This run uses the IHP SG13G2 PDK with a modified .lib file. The gates' delay, capacitance and power values were changed, so the results differ from those of the original IHP SG13G2. The other PDK files (.lef, .gds, wire RC) are unchanged.

File: src/rtl/fetch_stage.sv
// Fetch stage: owns the fetch PC, issues one instruction read at a time,
// and pushes each returned word with its PC into the instruction queue.
module fetch_stage #(
  parameter logic [31:0] RESET_PC = 32'h1eceb000
) (
  input  logic        clk,
  input  logic        rst,
  output logic [31:0] imem_addr,
  output logic [3:0]  imem_rmask,
  input  logic [31:0] imem_rdata,
  input  logic        imem_resp,
  input  logic        iq_full,
  output logic        instr_push,
  output logic [31:0] pc_in,
  output logic [31:0] pc_next_in,
  output logic [31:0] instr_in,
  output logic        iq_flush,
  input  logic        redirect_valid,
  input  logic [31:0] redirect_pc
);

  localparam int unsigned XLEN    = 32;
  localparam int unsigned MASK_W  = 4;
  localparam logic [XLEN-1:0] PC_STEP = XLEN'(4);

  typedef enum logic [1:0] {
    S_IDLE,
    S_WAIT,
    S_HOLD,
    S_DRAIN
  } state_t;

  state_t            state, state_d;
  logic [XLEN-1:0]   pc, pc_d;
  logic [XLEN-1:0]   hold_instr, hold_instr_d;
  logic [XLEN-1:0]   hold_pc, hold_pc_d;
  logic              req_c;
  logic              push_c;

  // State register
  always_ff @(posedge clk) begin
    if (rst) begin
      state      <= S_IDLE;
      pc         <= RESET_PC;
      hold_instr <= '0;
      hold_pc    <= '0;
    end else begin
      state      <= state_d;
      pc         <= pc_d;
      hold_instr <= hold_instr_d;
      hold_pc    <= hold_pc_d;
    end
  end

  // Next-state logic; a redirect always wins over capture and push
  always_comb begin
    state_d      = state;
    pc_d         = pc;
    hold_instr_d = hold_instr;
    hold_pc_d    = hold_pc;
    req_c        = 1'b0;
    push_c       = 1'b0;

    unique case (state)
      S_IDLE: begin
        if (redirect_valid) begin
          pc_d = redirect_pc;
        end else begin
          req_c   = 1'b1;
          state_d = S_WAIT;
        end
      end
      S_WAIT: begin
        if (redirect_valid) begin
          pc_d    = redirect_pc;
          state_d = imem_resp ? S_IDLE : S_DRAIN;
        end else if (imem_resp) begin
          hold_instr_d = imem_rdata;
          hold_pc_d    = pc;
          state_d      = S_HOLD;
        end
      end
      S_HOLD: begin
        if (redirect_valid) begin
          pc_d    = redirect_pc;
          state_d = S_IDLE;
        end else if (!iq_full) begin
          push_c  = 1'b1;
          pc_d    = hold_pc + PC_STEP;
          state_d = S_IDLE;
        end
      end
      S_DRAIN: begin
        // stale response is consumed here and its data discarded
        if (redirect_valid) pc_d = redirect_pc;
        if (imem_resp) state_d = S_IDLE;
      end
      default: state_d = S_IDLE;
    endcase
  end

  assign imem_addr  = pc;
  assign imem_rmask = (req_c && !rst) ? {MASK_W{1'b1}} : {MASK_W{1'b0}};
  assign instr_push = push_c && !rst;
  assign instr_in   = hold_instr;
  assign pc_in      = hold_pc;
  assign pc_next_in = hold_pc + PC_STEP;
  assign iq_flush   = redirect_valid;

endmodule

File: config.mk
export PLATFORM = ihp-sg13g2
export DESIGN_NAME = fetch_stage
export DESIGN_NICKNAME = d
export VERILOG_FILES = /design/src/rtl/fetch_stage.sv
export SDC_FILE = /design/constraint.sdc
export NUM_CORES = 1
export LEC_CHECK = 0
export ABC_CLOCK_PERIOD_IN_PS = 3000
export BUFFER_PORTS_ARGS = -buffer_cell sg13g2_buf_2
export CORE_ASPECT_RATIO = 0.8
export CORE_MARGIN = 24
export CORE_UTILIZATION = 55
export DETAILED_ROUTE_END_ITERATION = 12
export GPL_TIMING_DRIVEN = 0
export LIB_FILES = /design/modified/sg13g2_stdcell_typ_1p20V_25C.lib
export PLACE_DENSITY_LB_ADDON = 0.15
export SLEW_MARGIN = 15
export SYNTH_ARGS = -nofsm -noshare
export SYNTH_HDL_FRONTEND = slang
export SYNTH_SLANG_ARGS = --single-unit
File: constraint.sdc
create_clock -name clk -period 3 [get_ports clk]
set_input_delay 0.45 -clock clk [delete_from_list [all_inputs] [get_ports clk]]
set_output_delay 0.45 -clock clk [all_outputs]
set_load 0.05 [all_outputs]
File: ihp-sg13g2_excerpts/config.mk
# From ihp-sg13g2/config.mk (excerpt)
# A value set with ?= is a default, which the design's own settings replace.
export DONT_USE_CELLS += \
sg13g2_lgcp_1 \
sg13g2_sighold \
sg13g2_slgcp_1 \
sg13g2_dfrbp_2
export IO_PLACER_V ?= Metal2
export IO_PLACER_H ?= Metal3
export CORE_MARGIN ?= 17.5
export PLACE_DENSITY ?= 0.65
export MIN_ROUTING_LAYER    ?= Metal2
export MAX_ROUTING_LAYER    ?= Metal5
File: ihp-sg13g2_excerpts/tech.lef
# From ihp-sg13g2/lef/sg13g2_tech.lef (excerpt)
LAYER Metal1
  TYPE ROUTING ;
  DIRECTION HORIZONTAL ;
  PITCH 0.42 ;
  WIDTH 0.16 ;
END Metal1
LAYER Metal2
  TYPE ROUTING ;
  DIRECTION VERTICAL ;
  PITCH 0.48 ;
  WIDTH 0.20 ;
END Metal2
LAYER Metal3
  TYPE ROUTING ;
  DIRECTION HORIZONTAL ;
  PITCH 0.42 ;
  WIDTH 0.20 ;
END Metal3
LAYER Metal4
  TYPE ROUTING ;
  DIRECTION VERTICAL ;
  PITCH 0.48 ;
  WIDTH 0.20 ;
END Metal4
LAYER Metal5
  TYPE ROUTING ;
  DIRECTION HORIZONTAL ;
  PITCH 0.42 ;
  WIDTH 0.20 ;
END Metal5
# From ihp-sg13g2/lef/sg13g2_stdcell.lef (excerpt)
SITE CoreSite
  CLASS CORE ;
  SIZE 0.48 BY 3.78 ;
END CoreSite
File: ihp-sg13g2_excerpts/setRC.tcl
# From ihp-sg13g2/setRC.tcl (excerpt)
# Resistance in kohm and capacitance in pF, per um of wire. Final timing uses extracted values instead.
set_layer_rc -layer Metal2 -resistance 2.53519E-03 -capacitance 1.69121E-04
set_layer_rc -layer Metal3 -resistance 1.54329E-03 -capacitance 1.82832E-04
set_layer_rc -layer Metal4 -resistance 6.31424E-04 -capacitance 1.66454E-04
set_layer_rc -layer Metal5 -resistance 6.84051E-04 -capacitance 8.57431E-05
set_wire_rc -signal -resistance 2.07259E-03 -capacitance 1.73072E-04
set_wire_rc -clock -resistance 2.48603E-03 -capacitance 1.44812E-04
File: ihp-sg13g2_excerpts/modified/cells.lib
/* Modified .lib (not the original IHP SG13G2 values) */
/* Excerpt of the modified library that the flow read. Cells: for some kinds of gate, the type with
   the most instances after synthesis of the first run. Some cells of the worst setup path after
   layout of the first run are included. Some of that path's arcs have their delay table, with only
   the index points near the path's slews and loads. The other tables are samples, cut to their
   first index points. Everything else is left out. */
/* /design/modified/sg13g2_stdcell_typ_1p20V_25C.lib (modified) */
library (sg13g2_stdcell_typ_1p20V_25C) {
  delay_model : table_lookup;
  capacitive_load_unit (1,pf);
  leakage_power_unit : "1pW";
  time_unit : "1ns";
  voltage_unit : "1V";
  input_threshold_pct_fall : 50;
  input_threshold_pct_rise : 50;
  nom_voltage : 1.2;
  output_threshold_pct_fall : 50;
  output_threshold_pct_rise : 50;
  slew_lower_threshold_pct_fall : 20;
  slew_lower_threshold_pct_rise : 20;
  slew_upper_threshold_pct_fall : 80;
  slew_upper_threshold_pct_rise : 80;
  power_lut_template (POWER_7x7ds1) {
    variable_1 : input_transition_time;
    variable_2 : total_output_net_capacitance;
  }
  lu_table_template (TIMING_DELAY_7x7ds1) {
    variable_1 : input_net_transition;
    variable_2 : total_output_net_capacitance;
  }
  power_lut_template (passive_POWER_7x1ds1) {
    variable_1 : input_transition_time;
  }
  cell (sg13g2_a21oi_1) {
    area : 9.072;
    cell_leakage_power : 100.74;
    pin (Y) {
      direction : "output";
      function : "!((A1*A2)+B1)";
      timing () {
        related_pin : "A1";
        timing_sense : negative_unate;
        timing_type : combinational;
        cell_rise (TIMING_DELAY_7x7ds1) {
          index_1 ("0.0186, 0.0966");
          index_2 ("0.001, 0.0234, 0.039");
          values ( \
            "0.059576, 0.226953, 0.341295", \
            "0.0922627, 0.268176, 0.383056" \
          );
        }
      }
      internal_power () {
        related_pin : "B1";
        rise_power (POWER_7x7ds1) {
          index_1 ("0.0186, 0.0966, 0.174");
          index_2 ("0.001, 0.0234, 0.039");
          values ( \
            "0.00229297, 0.00275047, 0.00270826", \
            "0.00223219, 0.00249601, 0.00254512", \
            "0.00238965, 0.00241774, 0.00247858" \
          );
        }
      }
    }
    pin (A1) {
      direction : "input";
      capacitance : 0.0030742;
    }
    pin (A2) {
      direction : "input";
      capacitance : 0.00311048;
    }
    pin (B1) {
      direction : "input";
      capacitance : 0.00293586;
    }
  }
  cell (sg13g2_and2_1) {
    area : 9.072;
    cell_leakage_power : 148.619;
    pin (X) {
      direction : "output";
      function : "(A*B)";
      timing () {
        related_pin : "A";
        timing_sense : positive_unate;
        timing_type : combinational;
        cell_rise (TIMING_DELAY_7x7ds1) {
          index_1 ("0.0186, 0.0966");
          index_2 ("0.001, 0.0234");
          values ( \
            "0.0868497, 0.176957", \
            "0.129018, 0.220401" \
          );
        }
      }
    }
    pin (A) {
      direction : "input";
      capacitance : 0.00277139;
    }
    pin (B) {
      direction : "input";
      capacitance : 0.00276437;
    }
  }
  cell (sg13g2_buf_1) {
    area : 7.2576;
    cell_leakage_power : 122.452;
    pin (X) {
      direction : "output";
      function : "A";
    }
    pin (A) {
      direction : "input";
      capacitance : 0.00262553;
    }
  }
  cell (sg13g2_buf_8) {
    area : 23.5872;
    pin (X) {
      direction : "output";
      function : "A";
      timing () {
        related_pin : "A";
        timing_sense : positive_unate;
        timing_type : combinational;
        cell_rise (TIMING_DELAY_7x7ds1) {
          index_1 ("0.0186, 0.0966, 0.174, 0.3294, 0.6408");
          index_2 ("0.001, 0.1872");
          values ( \
            "0.0877165, 0.202076", \
            "0.147075, 0.263281", \
            "0.185693, 0.304982", \
            "0.241535, 0.367831", \
            "0.318528, 0.459826" \
          );
        }
      }
    }
    pin (A) {
      direction : "input";
      capacitance : 0.0099363;
    }
  }
  cell (sg13g2_dfrbpq_1) {
    area : 48.9888;
    cell_leakage_power : 622.83;
    pin (Q) {
      direction : "output";
      function : "IQ";
      timing () {
        related_pin : "CLK";
        timing_sense : non_unate;
        timing_type : rising_edge;
        cell_rise (TIMING_DELAY_7x7ds1) {
          index_1 ("0.0186, 0.0966, 0.174");
          index_2 ("0.001, 0.0234, 0.039, 0.0648");
          values ( \
            "0.157875, 0.223772, 0.267521, 0.340109", \
            "0.195822, 0.262299, 0.306165, 0.378392", \
            "0.221748, 0.288102, 0.331958, 0.404174" \
          );
        }
      }
    }
    pin (CLK) {
      direction : "input";
      capacitance : 0.00315744;
      internal_power () {
        rise_power (passive_POWER_7x1ds1) {
          index_1 ("0.0186, 0.0966");
          values ( \
            "0.00961072, 0.00927463" \
          );
        }
      }
    }
    pin (D) {
      direction : "input";
      capacitance : 0.00161837;
    }
    pin (RESET_B) {
      direction : "input";
      capacitance : 0.00579879;
    }
    ff (IQ,IQN) {
      clear : "RESET_B'";
      clocked_on : "CLK";
      next_state : "D";
    }
  }
  cell (sg13g2_inv_1) {
    area : 5.4432;
    cell_leakage_power : 94.5048;
    pin (Y) {
      direction : "output";
      function : "!(A)";
      timing () {
        related_pin : "A";
        timing_sense : negative_unate;
        timing_type : combinational;
        cell_rise (TIMING_DELAY_7x7ds1) {
          index_1 ("0.0186, 0.0966");
          index_2 ("0.001, 0.0234");
          values ( \
            "0.0273511, 0.112913", \
            "0.0529784, 0.169414" \
          );
        }
      }
    }
    pin (A) {
      direction : "input";
      capacitance : 0.00367034;
    }
  }
  cell (sg13g2_mux2_1) {
    area : 18.144;
    cell_leakage_power : 295.607;
    pin (X) {
      direction : "output";
      function : "(!S*A0)+(S*A1)";
      timing () {
        related_pin : "A0";
        timing_sense : positive_unate;
        timing_type : combinational;
        cell_rise (TIMING_DELAY_7x7ds1) {
          index_1 ("0.0186, 0.0966, 0.174");
          index_2 ("0.001, 0.0234");
          values ( \
            "0.123642, 0.234164", \
            "0.179222, 0.290264", \
            "0.217043, 0.329483" \
          );
        }
      }
    }
    pin (A0) {
      direction : "input";
      capacitance : 0.00294738;
    }
    pin (A1) {
      direction : "input";
      capacitance : 0.00305769;
    }
    pin (S) {
      direction : "input";
      capacitance : 0.00535333;
    }
  }
  cell (sg13g2_nand2_1) {
    area : 7.2576;
    cell_leakage_power : 120.243;
    pin (Y) {
      direction : "output";
      function : "!(A*B)";
      internal_power () {
        related_pin : "B";
        rise_power (POWER_7x7ds1) {
          index_1 ("0.0186, 0.0966");
          index_2 ("0.001, 0.0234");
          values ( \
            "0.00209078, 0.00224892", \
            "0.00192727, 0.00210301" \
          );
        }
      }
    }
    pin (A) {
      direction : "input";
      capacitance : 0.00328996;
    }
    pin (B) {
      direction : "input";
      capacitance : 0.00339506;
    }
  }
  cell (sg13g2_nand4_1) {
    area : 10.8864;
    pin (Y) {
      direction : "output";
      function : "!(A*B*C*D)";
      timing () {
        related_pin : "B";
        timing_sense : negative_unate;
        timing_type : combinational;
        cell_fall (TIMING_DELAY_7x7ds1) {
          index_1 ("0.0966, 0.174");
          index_2 ("0.001, 0.0234");
          values ( \
            "0.127207, 0.368405", \
            "0.151352, 0.408189" \
          );
        }
      }
    }
    pin (A) {
      direction : "input";
      capacitance : 0.00327297;
    }
    pin (B) {
      direction : "input";
      capacitance : 0.00343179;
    }
    pin (C) {
      direction : "input";
      capacitance : 0.00345314;
    }
    pin (D) {
      direction : "input";
      capacitance : 0.00341925;
    }
  }
  cell (sg13g2_nor2_1) {
    area : 7.2576;
    cell_leakage_power : 132.678;
    pin (Y) {
      direction : "output";
      function : "!(A+B)";
    }
    pin (A) {
      direction : "input";
      capacitance : 0.00340556;
    }
    pin (B) {
      direction : "input";
      capacitance : 0.00326935;
    }
  }
  cell (sg13g2_nor4_2) {
    area : 21.7728;
    pin (Y) {
      direction : "output";
      function : "!(A+B+C+D)";
      timing () {
        related_pin : "B";
        timing_sense : negative_unate;
        timing_type : combinational;
        cell_rise (TIMING_DELAY_7x7ds1) {
          index_1 ("0.0186, 0.0966");
          index_2 ("0.001, 0.0468");
          values ( \
            "0.157475, 0.564189", \
            "0.195023, 0.603704" \
          );
        }
      }
    }
    pin (A) {
      direction : "input";
      capacitance : 0.00644995;
    }
    pin (B) {
      direction : "input";
      capacitance : 0.00640322;
    }
    pin (C) {
      direction : "input";
      capacitance : 0.00635271;
    }
    pin (D) {
      direction : "input";
      capacitance : 0.00619805;
    }
  }
  cell (sg13g2_o21ai_1) {
    area : 9.072;
    cell_leakage_power : 206.423;
    pin (Y) {
      direction : "output";
      function : "!((A1+A2)*B1)";
      timing () {
        related_pin : "A1";
        timing_sense : negative_unate;
        timing_type : combinational;
        cell_rise (TIMING_DELAY_7x7ds1) {
          index_1 ("0.0186, 0.0966, 0.174");
          index_2 ("0.001, 0.0234");
          values ( \
            "0.0775361, 0.259407", \
            "0.110604, 0.296997", \
            "0.132105, 0.329167" \
          );
        }
      }
    }
    pin (A1) {
      direction : "input";
      capacitance : 0.00320297;
    }
    pin (A2) {
      direction : "input";
      capacitance : 0.00317357;
    }
    pin (B1) {
      direction : "input";
      capacitance : 0.00304915;
    }
  }
  cell (sg13g2_tiehi) {
    area : 7.2576;
    cell_leakage_power : 80.1312;
    pin (L_HI) {
      direction : "output";
      function : "1";
    }
  }
  cell (sg13g2_xnor2_1) {
    area : 14.5152;
    cell_leakage_power : 183.081;
    pin (Y) {
      direction : "output";
      function : "!(A^B)";
      timing () {
        related_pin : "B";
        timing_sense : non_unate;
        timing_type : combinational;
        cell_rise (TIMING_DELAY_7x7ds1) {
          index_1 ("0.174, 0.3294");
          index_2 ("0.001, 0.0234");
          values ( \
            "0.134189, 0.360716", \
            "0.16878, 0.447117" \
          );
        }
      }
    }
    pin (A) {
      direction : "input";
      capacitance : 0.00685858;
    }
    pin (B) {
      direction : "input";
      capacitance : 0.00620774;
    }
  }
}
(results with the modified .lib)
# The excerpt's cells in the synthesized netlist of the first run
[synth_cells_by_type] cell_type="nand2_1" count=146 area_um2=1059.6
[synth_cells_by_type] cell_type="dfrbpq_1" count=98 area_um2=4800.9
[synth_cells_by_type] cell_type="a21oi_1" count=80 area_um2=725.8
[synth_cells_by_type] cell_type="buf_1" count=42 area_um2=304.8
[synth_cells_by_type] cell_type="o21ai_1" count=26 area_um2=235.9
[synth_cells_by_type] cell_type="nor2_1" count=26 area_um2=188.7
[synth_cells_by_type] cell_type="inv_1" count=23 area_um2=125.2
[synth_cells_by_type] cell_type="xnor2_1" count=16 area_um2=232.2
[synth_cells_by_type] cell_type="nand4_1" count=13 area_um2=141.5
[synth_cells_by_type] cell_type="and2_1" count=9 area_um2=81.6
[synth_cells_by_type] cell_type="mux2_1" count=4 area_um2=72.6
[synth_cells_by_type] cell_type="nor4_2" count=2 area_um2=43.5
[synth_cells_by_type] cell_type="buf_8" count=1 area_um2=23.6
[synth_cells_by_type] cell_type="tiehi" count=1 area_um2=7.3
[synth_cells_by_type] cell_type="types not in the excerpt (13)" count=75 area_um2=874.2
[synth_cells_by_type] cell_type="total" count=562 area_um2=8917.4

# Slew, load and delay along the final worst setup path of the first run
# With extracted wires. A load is pins plus wire; the timer also models wire resistance, so a delay can differ from the table's value at that load.
[layout_path_start] path_kind="flip-flop to output port" launch_clock_arrival_ns=0.5295
[layout_arcs] cell_type="dfrbpq_1" pins="CLK to Q" edges="rise to rise" wire_delay_in_ns=0.0000 in_slew_ns=0.0565 fanout=4 load_pF=0.0265 cell_delay_ns=0.2511
[layout_arcs] cell_type="nand4_1" pins="B to Y" edges="rise to fall" wire_delay_in_ns=0.0002 in_slew_ns=0.1146 fanout=1 load_pF=0.0094 cell_delay_ns=0.2250
[layout_arcs] cell_type="buf_4" pins="A to X" edges="fall to fall" wire_delay_in_ns=0.0002 in_slew_ns=0.1848 fanout=3 load_pF=0.0216 cell_delay_ns=0.2228
[layout_arcs] cell_type="nor4_2" pins="B to Y" edges="fall to rise" wire_delay_in_ns=0.0006 in_slew_ns=0.0576 fanout=2 load_pF=0.0204 cell_delay_ns=0.3489
[layout_arcs] cell_type="buf_8" pins="A to X" edges="rise to rise" wire_delay_in_ns=0.0006 in_slew_ns=0.3393 fanout=8 load_pF=0.0526 cell_delay_ns=0.2787
[layout_arcs] cell_type="nand4_1" pins="D to Y" edges="rise to fall" wire_delay_in_ns=0.0010 in_slew_ns=0.0794 fanout=1 load_pF=0.0131 cell_delay_ns=0.2631
[layout_arcs] cell_type="xnor2_1" pins="B to Y" edges="fall to rise" wire_delay_in_ns=0.0002 in_slew_ns=0.2669 fanout=2 load_pF=0.0107 cell_delay_ns=0.2660
[layout_arcs] cell_type="buf_2" pins="A to X" edges="rise to rise" wire_delay_in_ns=0.0001 in_slew_ns=0.2143 fanout=1 load_pF=0.0136 cell_delay_ns=0.2310
[layout_arcs] cell_type="buf_8" pins="A to X" edges="rise to rise" wire_delay_in_ns=0.0002 in_slew_ns=0.0713 fanout=1 load_pF=0.0594 cell_delay_ns=0.1632
[layout_path_end] arrival_ns=2.7844 t_required_ns=2.5500 setup_slack_ns=-0.2344

(results with the modified .lib)
==> flow_summary.json, run 1 <==
{
  "status": "finished with violations",
  "violations": "max-fanout violations, negative setup slack",
  "path_class": "reg -> out",
  "hold_buffers": 0,
  "cts_buffers": 17,
  "crit_slowest_cell": "nor4_2",
  "drv_slew": 0,
  "cts_buffer_depth": 2,
  "metal2_usage_pct": 29.8,
  "clk_latency_ps": 540,
  "die_w_um": 190,
  "dp_hpwl_um": 21200,
  "crit_fanout": 8,
  "fin_util_pct": 84.9,
  "place_ws_ps": -146,
  "grt_pass1_vias": 5348,
  "hold_violations": 0,
  "synth_area_um2": 8920,
  "h-tree-depth": 4,
  "gp_congestion": 0.585,
  "fanout_violations": 1,
  "hold_path_class": "in -> reg",
  "period_minus_slack_ps": 3230,
  "grt_util_metal3_pct": 18.2,
  "core_um2": 15600,
  "tns_ps": -795,
  "synthCells": 562,
  "gr-usage-metal4_pct": 0.465,
  "grt_most_used_layer": "Metal2",
  "slew_headroom_pct": 82.6,
  "drc_errors": 0,
  "leakage_nw": 325,
  "diodes": 0,
  "grt_overflow": 0,
  "drive_gt1_share_pct": 27.3,
  "max_freq_ghz": 0.309,
  "cp.arrival_ps": 2780,
  "cpPeakStageDelay_ps": 350,
  "fin_ws_ps": -234,
  "final_cells": 972,
  "viasPerCell": 5.53,
  "finalCritPeriodShare_pct": 108,
  "die_h_um": 162,
  "synthDistinctLibCells": 27,
  "max-cap-violations": 0,
  "globalRouteTotalUtil_pct": 11.8,
  "grt_max_degree": 17,
  "io_buffers": 201,
  "fill_cells": 529,
  "cts_tree": "built",
  "p_total_mw": 3.20,
  "setup_viol": 12,
  "drtPass1Iterations": 5,
  "critPathRequiredTime_ps": 2550,
  "crit_path_start_kind": "register",
  "ir_drop_mv": 10.3,
  "place_inst": 897,
  "nets": 1029,
  "root_buffer": "buf_8",
  "end_kind": "primary output",
  "antenna_left": 0,
  "tightest_slew_ps": 435,
  "grt_pass1_wl_um": 40400,
  "rows": 29,
  "areaGrowthSynthToFinish_pct": 48.2,
  "grt_setup_unrepaired": "yes",
  "initial_utilization_pct": 57.3,
  "die-area_um2": 30800,
  "first_iter_violations": 318,
  "design.portCount": 203,
  "vias": 5379,
  "routed_wl_um": 27800,
  "crit_chain": "nand4_1, buf_4, nor4_2, buf_8, nand4_1, xnor2_1, buf_2, buf_8",
  "p_per_area_nw_per_um2": 242,
  "clock-sinks": 98,
  "ys_seq_elements": 98,
  "antenna_found_initial": 0,
  "ys_seq_area_share_pct": 53.8,
  "nWellTaps": 0,
  "finClkSkew_ps": 14.3,
  "clkTransAtPathRegs_ps": 60,
  "wire_per_inst_um": 28.6,
  "ys.warnings.count": 1,
  "avgSynthCellArea_um2": 15.9
}
==> final timing paths <==
path	startpoint	end	slack, ps	cells past startpoint
setup / recovery	pc_in[13]$_SDFFE_PP0P_	pc_next_in[31]	-230	8
hold / removal	imem_rdata[9]	instr_in[9]$_SDFFE_PP0P_	150	3
setup reg to reg	pc_in[13]$_SDFFE_PP0P_	imem_addr[31]$_SDFFE_PP0P_	-180	15
hold reg to reg	instr_in[15]$_SDFFE_PP0P_	instr_in[15]$_SDFFE_PP0P_	340	2
==> synthesized netlist by cell type <==
library cell | n | area (um^2)
and4_1 | 4 | 58.1
a22oi_1 | 10 | 108
buf_1 | 42 | 305
xnor2_1 | 16 | 232
nor4_2 | 2 | 43.5
nor4_1 | 1 | 10.9
and3_1 | 5 | 63.5
nor2_2 | 1 | 10.9
dfrbpq_1 | 98 | 4800
nand3_1 | 5 | 45.4
mux2_1 | 4 | 72.6
a21o_1 | 11 | 140
a21oi_1 | 80 | 726
nand2b_1 | 8 | 72.6
nand2_1 | 146 | 1060
o21ai_1 | 26 | 236
xor2_1 | 13 | 189
buf_8 | 1 | 23.6
tiehi | 1 | 7.26
nor3_1 | 12 | 109
buf_4 | 1 | 14.5
nor2b_1 | 1 | 9.07
a221oi_1 | 3 | 43.5
inv_1 | 23 | 125
nand4_1 | 13 | 142
and2_1 | 9 | 81.6
nor2_1 | 26 | 189
==> flip-flops by register name (all words and copies together), names as in the netlist <==
name	flops
pc_in	32
imem_addr	32
state	2
instr_in	32
==> final cells by class <==
type	count	area [um^2]	share of cell area, %
Sequential cell	98	4820	36.5
Tie cell	98	711	5.38
Timing Repair Buffer	283	2680	20.3
Buffer	43	321	2.43
Clock buffer	31	876	6.63
Inverter	23	125	0.947
Multi-Input combinational cell	396	3680	27.8
==> metrics by stage <==
step | instance area [um^2] | hold slack [ps]
floorplan | 9620 | 375
global placement | 11400 | 323
detailed placement | 11700 | 329
CTS | 12900 | 127
global route | 13200 | 110
finish | 13200 | 147
==> critical path, delay by kind of cell, from the launching register on <==
family	cells	cell delay (ps)
buffers and inverters	4	890
and+or+nand+nor	3	840
xor gates and xnor gates	1	270
DFF	1	250
==> kinds of logic after synthesis <==
group	after synthesis	share of synthesized area [%]
buf+inv	67	5.25
xor+xnor	29	4.72
compound gates	130	14.1
mux	4	0.814
simple gates	233	21.2
flops	98	53.8
other cells	1	0.0814
==> report_power, final <==
| group | switching [mW] | internal [mW] |
|---|---|---|
| Sequential | 0.0259 | 1.56 |
| Combinational | 0.220 | 0.0959 |
| Clock | 0.457 | 0.839 |
| Total | 0.703 | 2.50 |
==> cell usage in the layout (no fill, tap or decap), types with 5 or more instances in the layout <==
master	n
buf_2	206
nand2_1	143
buf_1	114
tiehi	98
dfrbpq_1	86
a21oi_1	80
o21ai_1	26
nor2_1	24
inv_1	23
buf_8	17
xnor2_1	16
buf_16	16
nand4_1	13
xor2_1	13
dfrbpq_2	12
nor3_1	11
a21o_1	11
a22oi_1	10
and2_1	9
nand2b_1	8
and3_1	5
nand3_1	5
==> repair_timing <==
| item | 4_1_cts | 5_1_grt |
|---|---|---|
| pin swaps | 14 | 15 |
| gates resized for setup | 24 | 36 |
| setup buffers | 27 | 19 |
| setup endpoints to repair | 21 | 25 |
==> routing by layer <==
| layer | vias to the layer above | wire length [um] |
|---|---|---|
| Metal5 | - | 44 |
| Metal2 | 2476 | 14200 |
| Metal4 | 4 | 1610 |
| Metal1 | 2658 | - |
| Metal3 | 241 | 12000 |
Note: power is estimated with default switching activity, not from simulation.
==> inputs of run 2 (changes only) <==
Settings changed: ABC_CLOCK_PERIOD_IN_PS 3000 to 3500, CORE_UTILIZATION 55 to 51.
Clock period 3 ns to 3.5 ns, I/O delays scaled along.
(results with the modified .lib)
==> run 2 against run 1 <==
  * Utilization is 9.4 points lower
  * Critical endpoint is now pc_next_in[24]
  * Via count is 6.9% lower
  * Final cell count is 4.1% lower
  * Final area is 4.3% lower
  * Highest routed layer unchanged
  * Flip-flop and latch count stayed put
  * Global-route usage is 1.1 points lower
  * Largest power group unchanged
  * The run ends with max-fanout violations unresolved
  * Non-clock buffer count is 40 lower
  * Count of clock-buffer cells in the layout stayed put
==> flow_summary.json, run 2 (synthesis gave the netlist of run 1 again) <==
{
  "status": "finished with violations",
  "violations": "max-fanout violations",
  "whs_path_depth": 3,
  "viasPerCell": 5.37,
  "place_ws_ps": 289,
  "diodes": 0,
  "fanout_violations": 1,
  "crit_chain": "nand4_1, buf_2, buf_2, nor4_2, buf_2, nand4_1, xor2_1, inv_1, buf_2",
  "finClkSkew_ps": 10.1,
  "cts_buffers": 17,
  "dp_hpwl_um": 21700,
  "wl_metal3_um": 11400,
  "crit_family": "buffers and inverters",
  "setup_viol": 0,
  "fill_cells": 794,
  "fin_ws_ps": 174,
  "leakage_nw": 428,
  "drtPass1Iterations": 4,
  "drv_slew": 0,
  "vias": 5009,
  "metal4_wirelength_um": 1110,
  "core_um2": 16800,
  "routed_wl_um": 26400,
  "areaGrowthSynthToFinish_pct": 41.8,
  "cts_tree": "built",
  "clock-sinks": 98,
  "drive_gt1_share_pct": 25.9,
  "hold_end": "instr_in[4]$_SDFFE_PP0P_",
  "globalRouteTotalUtil_pct": 10.7,
  "nets": 989,
  "grt_overflow": 0,
  "max-cap-violations": 0,
  "antenna_left": 0,
  "final_cells": 932,
  "rows": 30,
  "initial_utilization_pct": 53.2,
  "grt_pass1_vias": 5174,
  "h-tree-depth": 4,
  "place_inst": 897,
  "first_iter_violations": 253,
  "metal2_usage_pct": 26.9,
  "cts_buffer_depth": 2,
  "ir_drop_mv": 6.10,
  "crit_fanout": 7,
  "final_cell_mix": "buf_2 (217), nand2_1 (146), dfrbpq_1 (98), tiehi (98), a21oi_1 (80)",
  "tightest_slew_ps": 459,
  "p_per_area_nw_per_um2": 215,
  "crit_path_frequent_cell": "buf_2",
  "wire_per_inst_um": 28.3,
  "reg2regPathDepth": 7,
  "hold_buffers": 0,
  "die_h_um": 166,
  "layout_commonest_cell": "buf_2",
  "die_w_um": 196,
  "max_freq_ghz": 0.301,
  "multiInputGateArea_um2": 3640,
  "crit_slowest_cell": "dfrbpq_1",
  "clk_latency_ps": 530,
  "drc_errors": 0,
  "period_minus_slack_ps": 3330,
  "rr_startpoint": "state[0]$_SDFFE_PP0P_",
  "design.portCount": 203,
  "finalCritPeriodShare_pct": 95.0,
  "nWellTaps": 0,
  "clkTransAtPathRegs_ps": 60,
  "crit_path_start_kind": "register",
  "grt_most_used_layer": "Metal2",
  "cp.arrival_ps": 2800,
  "wl_metal2_um": 13800,
  "hold_path_class": "in -> reg",
  "root_buffer": "buf_8",
  "fin_util_pct": 75.4,
  "die-area_um2": 32600,
  "timing.critical_path.buf_inv": 5,
  "min_from": "imem_rdata[4]",
  "r2r_slack_ps": 1010,
  "worst_r2r_endpoint": "imem_addr[31]$_SDFFE_PP0P_",
  "end_kind": "primary output",
  "gp_congestion": 0.580,
  "path_class": "reg -> out",
  "seqCellArea_um2": 4800,
  "cpPeakStageDelay_ps": 290,
  "grt_max_degree": 17,
  "grt_util_metal3_pct": 16.5,
  "hold_violations": 0,
  "io_buffers": 201,
  "slew_headroom_pct": 81.7,
  "grt_pass1_wl_um": 39200,
  "critPathRequiredTime_ps": 2970,
  "antenna_found_initial": 0,
  "gr-usage-metal4_pct": 0.376
}
[run 2: cell type report]
| class | instances | area share (%) |
|---|---|---|
| tie cells | 98 | 5.62 |
| repair buffers | 242 | 17.0 |
| multi-input cells | 396 | 28.8 |
| inverters | 23 | 0.990 |
| flip-flops and latches | 98 | 38.0 |
| plain buffers | 44 | 2.73 |
| clock buffers | 31 | 6.93 |
[run 2: stage by stage]
stage	area, um^2	hold WS (ps)	TNS (ps)	power [mW]
floorplan	9620	375	0	1.54
global placement	11400	323	0	1.63
detailed placement	11700	331	0	1.64
CTS	12600	205	0	2.74
global route	12600	199	-22.4	2.80
finish	12600	229	0	2.73
[run 2: worst max path at each step]
stage                                      from              to  slack, ps  cells past startpoint
after floorplan                             rst   imem_rmask[1]        650                      5
after global placement    pc_in[7]$_SDFFE_PP0P_  pc_next_in[27]        520                      7
after detailed placement                    rst   imem_rmask[2]        290                      8
after CTS                 pc_in[6]$_SDFFE_PP0P_  pc_next_in[24]         20                      7
after global routing      pc_in[6]$_SDFFE_PP0P_  pc_next_in[23]        -20                      7
final                     pc_in[6]$_SDFFE_PP0P_  pc_next_in[24]        170                      9
[run 2: power by group]
part	switching [mW]	total [mW]	internal [mW]
Clock	0.385	1.10	0.718
Combinational	0.184	0.261	0.0762
Sequential	0.0224	1.36	1.34
Total	0.591	2.73	2.13
[run 2: tightest hold or removal path, cell delays in order]
cell and delay, ps:
buf_2 90, nand2_1 50, a21oi_1 70
[run 2: layer usage]
metal | vias to the layer above | part of all wire, %
Metal1 | 2580 | -
Metal2 | 2275 | 52
Metal3 | 152 | 43
Metal4 | 2 | 4.2
Metal5 | - | 0.11
[run 2: timing repair]
action	CTS	global route
pin swaps	0	2
resized for setup	1	4
setup buffers	0	4
setup endpoints to repair	6	11
==> inputs of run 3 (changes only) <==
Settings changed: ABC_AREA set to 1, CORE_UTILIZATION 51 to 50.
(results with the modified .lib)
==> run 3 against run 2 <==
  * The run ends with max-fanout violations, negative setup slack unresolved
  * Flip-flop and latch count unchanged
  * Final area rose by 6.7%
  * Clock skew increased by 3.3 ps
  * Wire length rose by 11%
  * Utilization increased by 5.0 points
  * Worst hold slack gained 24 ps
  * Largest power group unchanged
==> flow_summary.json, run 3 <==
{
  "status": "finished with violations",
  "violations": "max-fanout violations, negative setup slack",
  "place_ws_ps": -1480,
  "p_per_area_nw_per_um2": 247,
  "grt_pass1_wl_um": 42500,
  "ir_drop_mv": 13.9,
  "r2r_slack_ps": -620,
  "grt_max_degree": 17,
  "tightest_slew_ps": 581,
  "synthCells": 567,
  "fill_cells": 697,
  "initial_utilization_pct": 52.4,
  "synth_commonest_cells": "o21ai_1 (116), a21oi_1 (101), dfrbpq_1 (98)",
  "crit_slowest_cell": "nand4_1",
  "grt_overflow": 0,
  "ys.flop_type": "dfrbpq_1",
  "crit_start": "pc_in[2]$_SDFFE_PP0P_",
  "io_buffers": 201,
  "antenna_left": 0,
  "cp.arrival_ps": 4340,
  "globalRouteTotalUtil_pct": 11.6,
  "crit_fanout": 4,
  "max-cap-violations": 0,
  "period_minus_slack_ps": 4870,
  "synth_area_um2": 8780,
  "antenna_found_initial": 0,
  "drtPass1Iterations": 5,
  "min_from": "imem_rdata[5]",
  "reg2regPathDepth": 19,
  "crit_end": "pc_next_in[29]",
  "crit_chain": "nand3_1, nor2b_2, buf_1, nand4_1, nor2b_2, nand4_1, nor2b_2, nand4_1, nor2b_2, nand4_1, nor2b_2, nand4_1, buf_4, nor2b_2, nand3_1, xnor2_1, buf_8",
  "cp_num_cells": 17,
  "hold_violations": 0,
  "viasPerCell": 5.53,
  "clk_latency_ps": 540,
  "finClkSkew_ps": 13.4,
  "fanout_violations": 1,
  "metal4_wirelength_um": 1670,
  "wire_per_inst_um": 28.6,
  "timing.critical_path.buf_inv": 3,
  "multiInputGateArea_um2": 3200,
  "synthDistinctLibCells": 24,
  "design.portCount": 203,
  "vias": 5635,
  "ys.warnings.count": 1,
  "dp_hpwl_um": 21900,
  "synth_most_common_cell": "o21ai_1",
  "top_layer": "Metal4",
  "leakage_nw": 394,
  "first_iter_violations": 377,
  "max_freq_ghz": 0.205,
  "final_cells": 1019,
  "finalCritPeriodShare_pct": 139,
  "die_h_um": 167,
  "hold_path_class": "in -> reg",
  "cts_buffer_depth": 2,
  "place_inst": 901,
  "gp_congestion": 0.582,
  "drv_slew": 0,
  "clkTransAtPathRegs_ps": 60,
  "slew_headroom_pct": 76.8,
  "crit_family": "simple AND/OR/NAND/NOR gates",
  "critPathRequiredTime_ps": 2970,
  "wl_metal3_um": 12200,
  "timing.hold.ws_ps": 253,
  "cpPeakStageDelay_ps": 290,
  "avgSynthCellArea_um2": 15.5,
  "fin_ws_ps": -1370,
  "core_um2": 16800,
  "setup_viol": 32,
  "diodes": 0,
  "layout_commonest_cell": "buf_2",
  "worst_r2r_endpoint": "imem_addr[29]$_SDFFE_PP0P_",
  "nets": 1075,
  "drc_errors": 0,
  "crit_path_start_kind": "register",
  "yosys.area.top_type": "dfrbpq_1",
  "ys_seq_area_share_pct": 54.7,
  "path_class": "reg -> out",
  "ys_top_cells_by_area": "dfrbpq_1 (55%), o21ai_1 (12%), a21oi_1 (10%), inv_1 (5.7%), xnor2_1 (3.3%)",
  "drive_gt1_share_pct": 27.2,
  "h-tree-depth": 4,
  "hold_buffers": 0,
  "die_w_um": 196,
  "rows": 30,
  "nWellTaps": 0,
  "final_cell_mix": "buf_2 (203), buf_1 (152), o21ai_1 (116)",
  "cts_buffers": 17,
  "die-area_um2": 32700,
  "routed_wl_um": 29200,
  "clock-sinks": 98,
  "seqCellArea_um2": 4810,
  "wl_metal2_um": 15300,
  "end_kind": "primary output",
  "crit_path_frequent_cell": "nor2b_2",
  "root_buffer": "buf_8",
  "grt_pass1_vias": 5672,
  "cts_tree": "built",
  "grt_setup_unrepaired": "yes",
  "yosysTopAreaCellShare_pct": 54.7,
  "rr_startpoint": "pc_in[2]$_SDFFE_PP0P_",
  "ys_seq_elements": 98,
  "areaGrowthSynthToFinish_pct": 53.6
}
run 3: metrics by stage:
stage          setup TNS, ps  util (%)  area (um^2)  power [mW]
2_1_floorplan          -8580         -         9500        1.94
3_3_place_gp          -14650      67.6        11300        2.14
3_5_place_dp          -18280      69.1        11600        2.18
4_1_cts               -16090      80.0        13400        3.31
5_1_grt               -31650      80.5        13500        3.44
6_report              -21350      80.5        13500        3.33
run 3: worst min-delay path by stage:
stage | end | cells after the start | slack, ps
2_1_floorplan | state[0]$_SDFFE_PP0P_ | 2 | 380
5_1_grt | instr_in[1]$_SDFFE_PP0P_ | 3 | 220
3_5_place_dp | instr_in[1]$_SDFFE_PP0P_ | 2 | 320
3_3_place_gp | instr_in[2]$_SDFFE_PP0P_ | 2 | 310
6_report | instr_in[5]$_SDFFE_PP0P_ | 3 | 250
4_1_cts | instr_in[5]$_SDFFE_PP0P_ | 3 | 230
run 3: layer usage:
layer   vias up  track usage [%]
Metal5        -                0
Metal4        0            0.897
Metal3      253             17.6
Metal2     2634             29.1
Metal1     2748                -
run 3: cells by family after synthesis:
kind of cell / after synthesis / share of synthesized area, %
xor gates and xnor gates: 22 / 3.64
other: 1 / 0.0827
AOI/OAI and AO/OA: 226 / 23.8
buffers and inverters: 135 / 9.55
and+or+nand+nor: 85 / 8.29
DFF: 98 / 54.7
run 3: worst min-delay path: cells and delay by family:
| kind | cells | cell delay [ps] |
|---|---|---|
| AO/OA/AOI/OAI | 2 | 120 |
| buffers and inverters | 1 | 80 |
run 3: report_power, final:
group / switching, mW / internal, mW / total, mW
Sequential: 0.0645 / 1.43 / 1.49
Clock: 0.387 / 0.722 / 1.11
Combinational: 0.511 / 0.218 / 0.729
run 3: cell type report:
class                           instances  share of cell area (%)
Multi-Input combinational cell        333                    23.7
Tie cell                               98                    5.27
Timing Repair Buffer                  323                    22.5
Inverter                               92                    3.75
Sequential cell                        98                    35.6
Buffer                                 43                    2.50
Clock buffer                           32                    6.55
run 3: repair_timing:
action                                 in CTS  in global routing
setup buffers                              94                 33
resized for setup                          42                 24
endpoints found under the hold margin       0                  0
pin swaps                                  19                 27
setup endpoints to repair                  27                 39
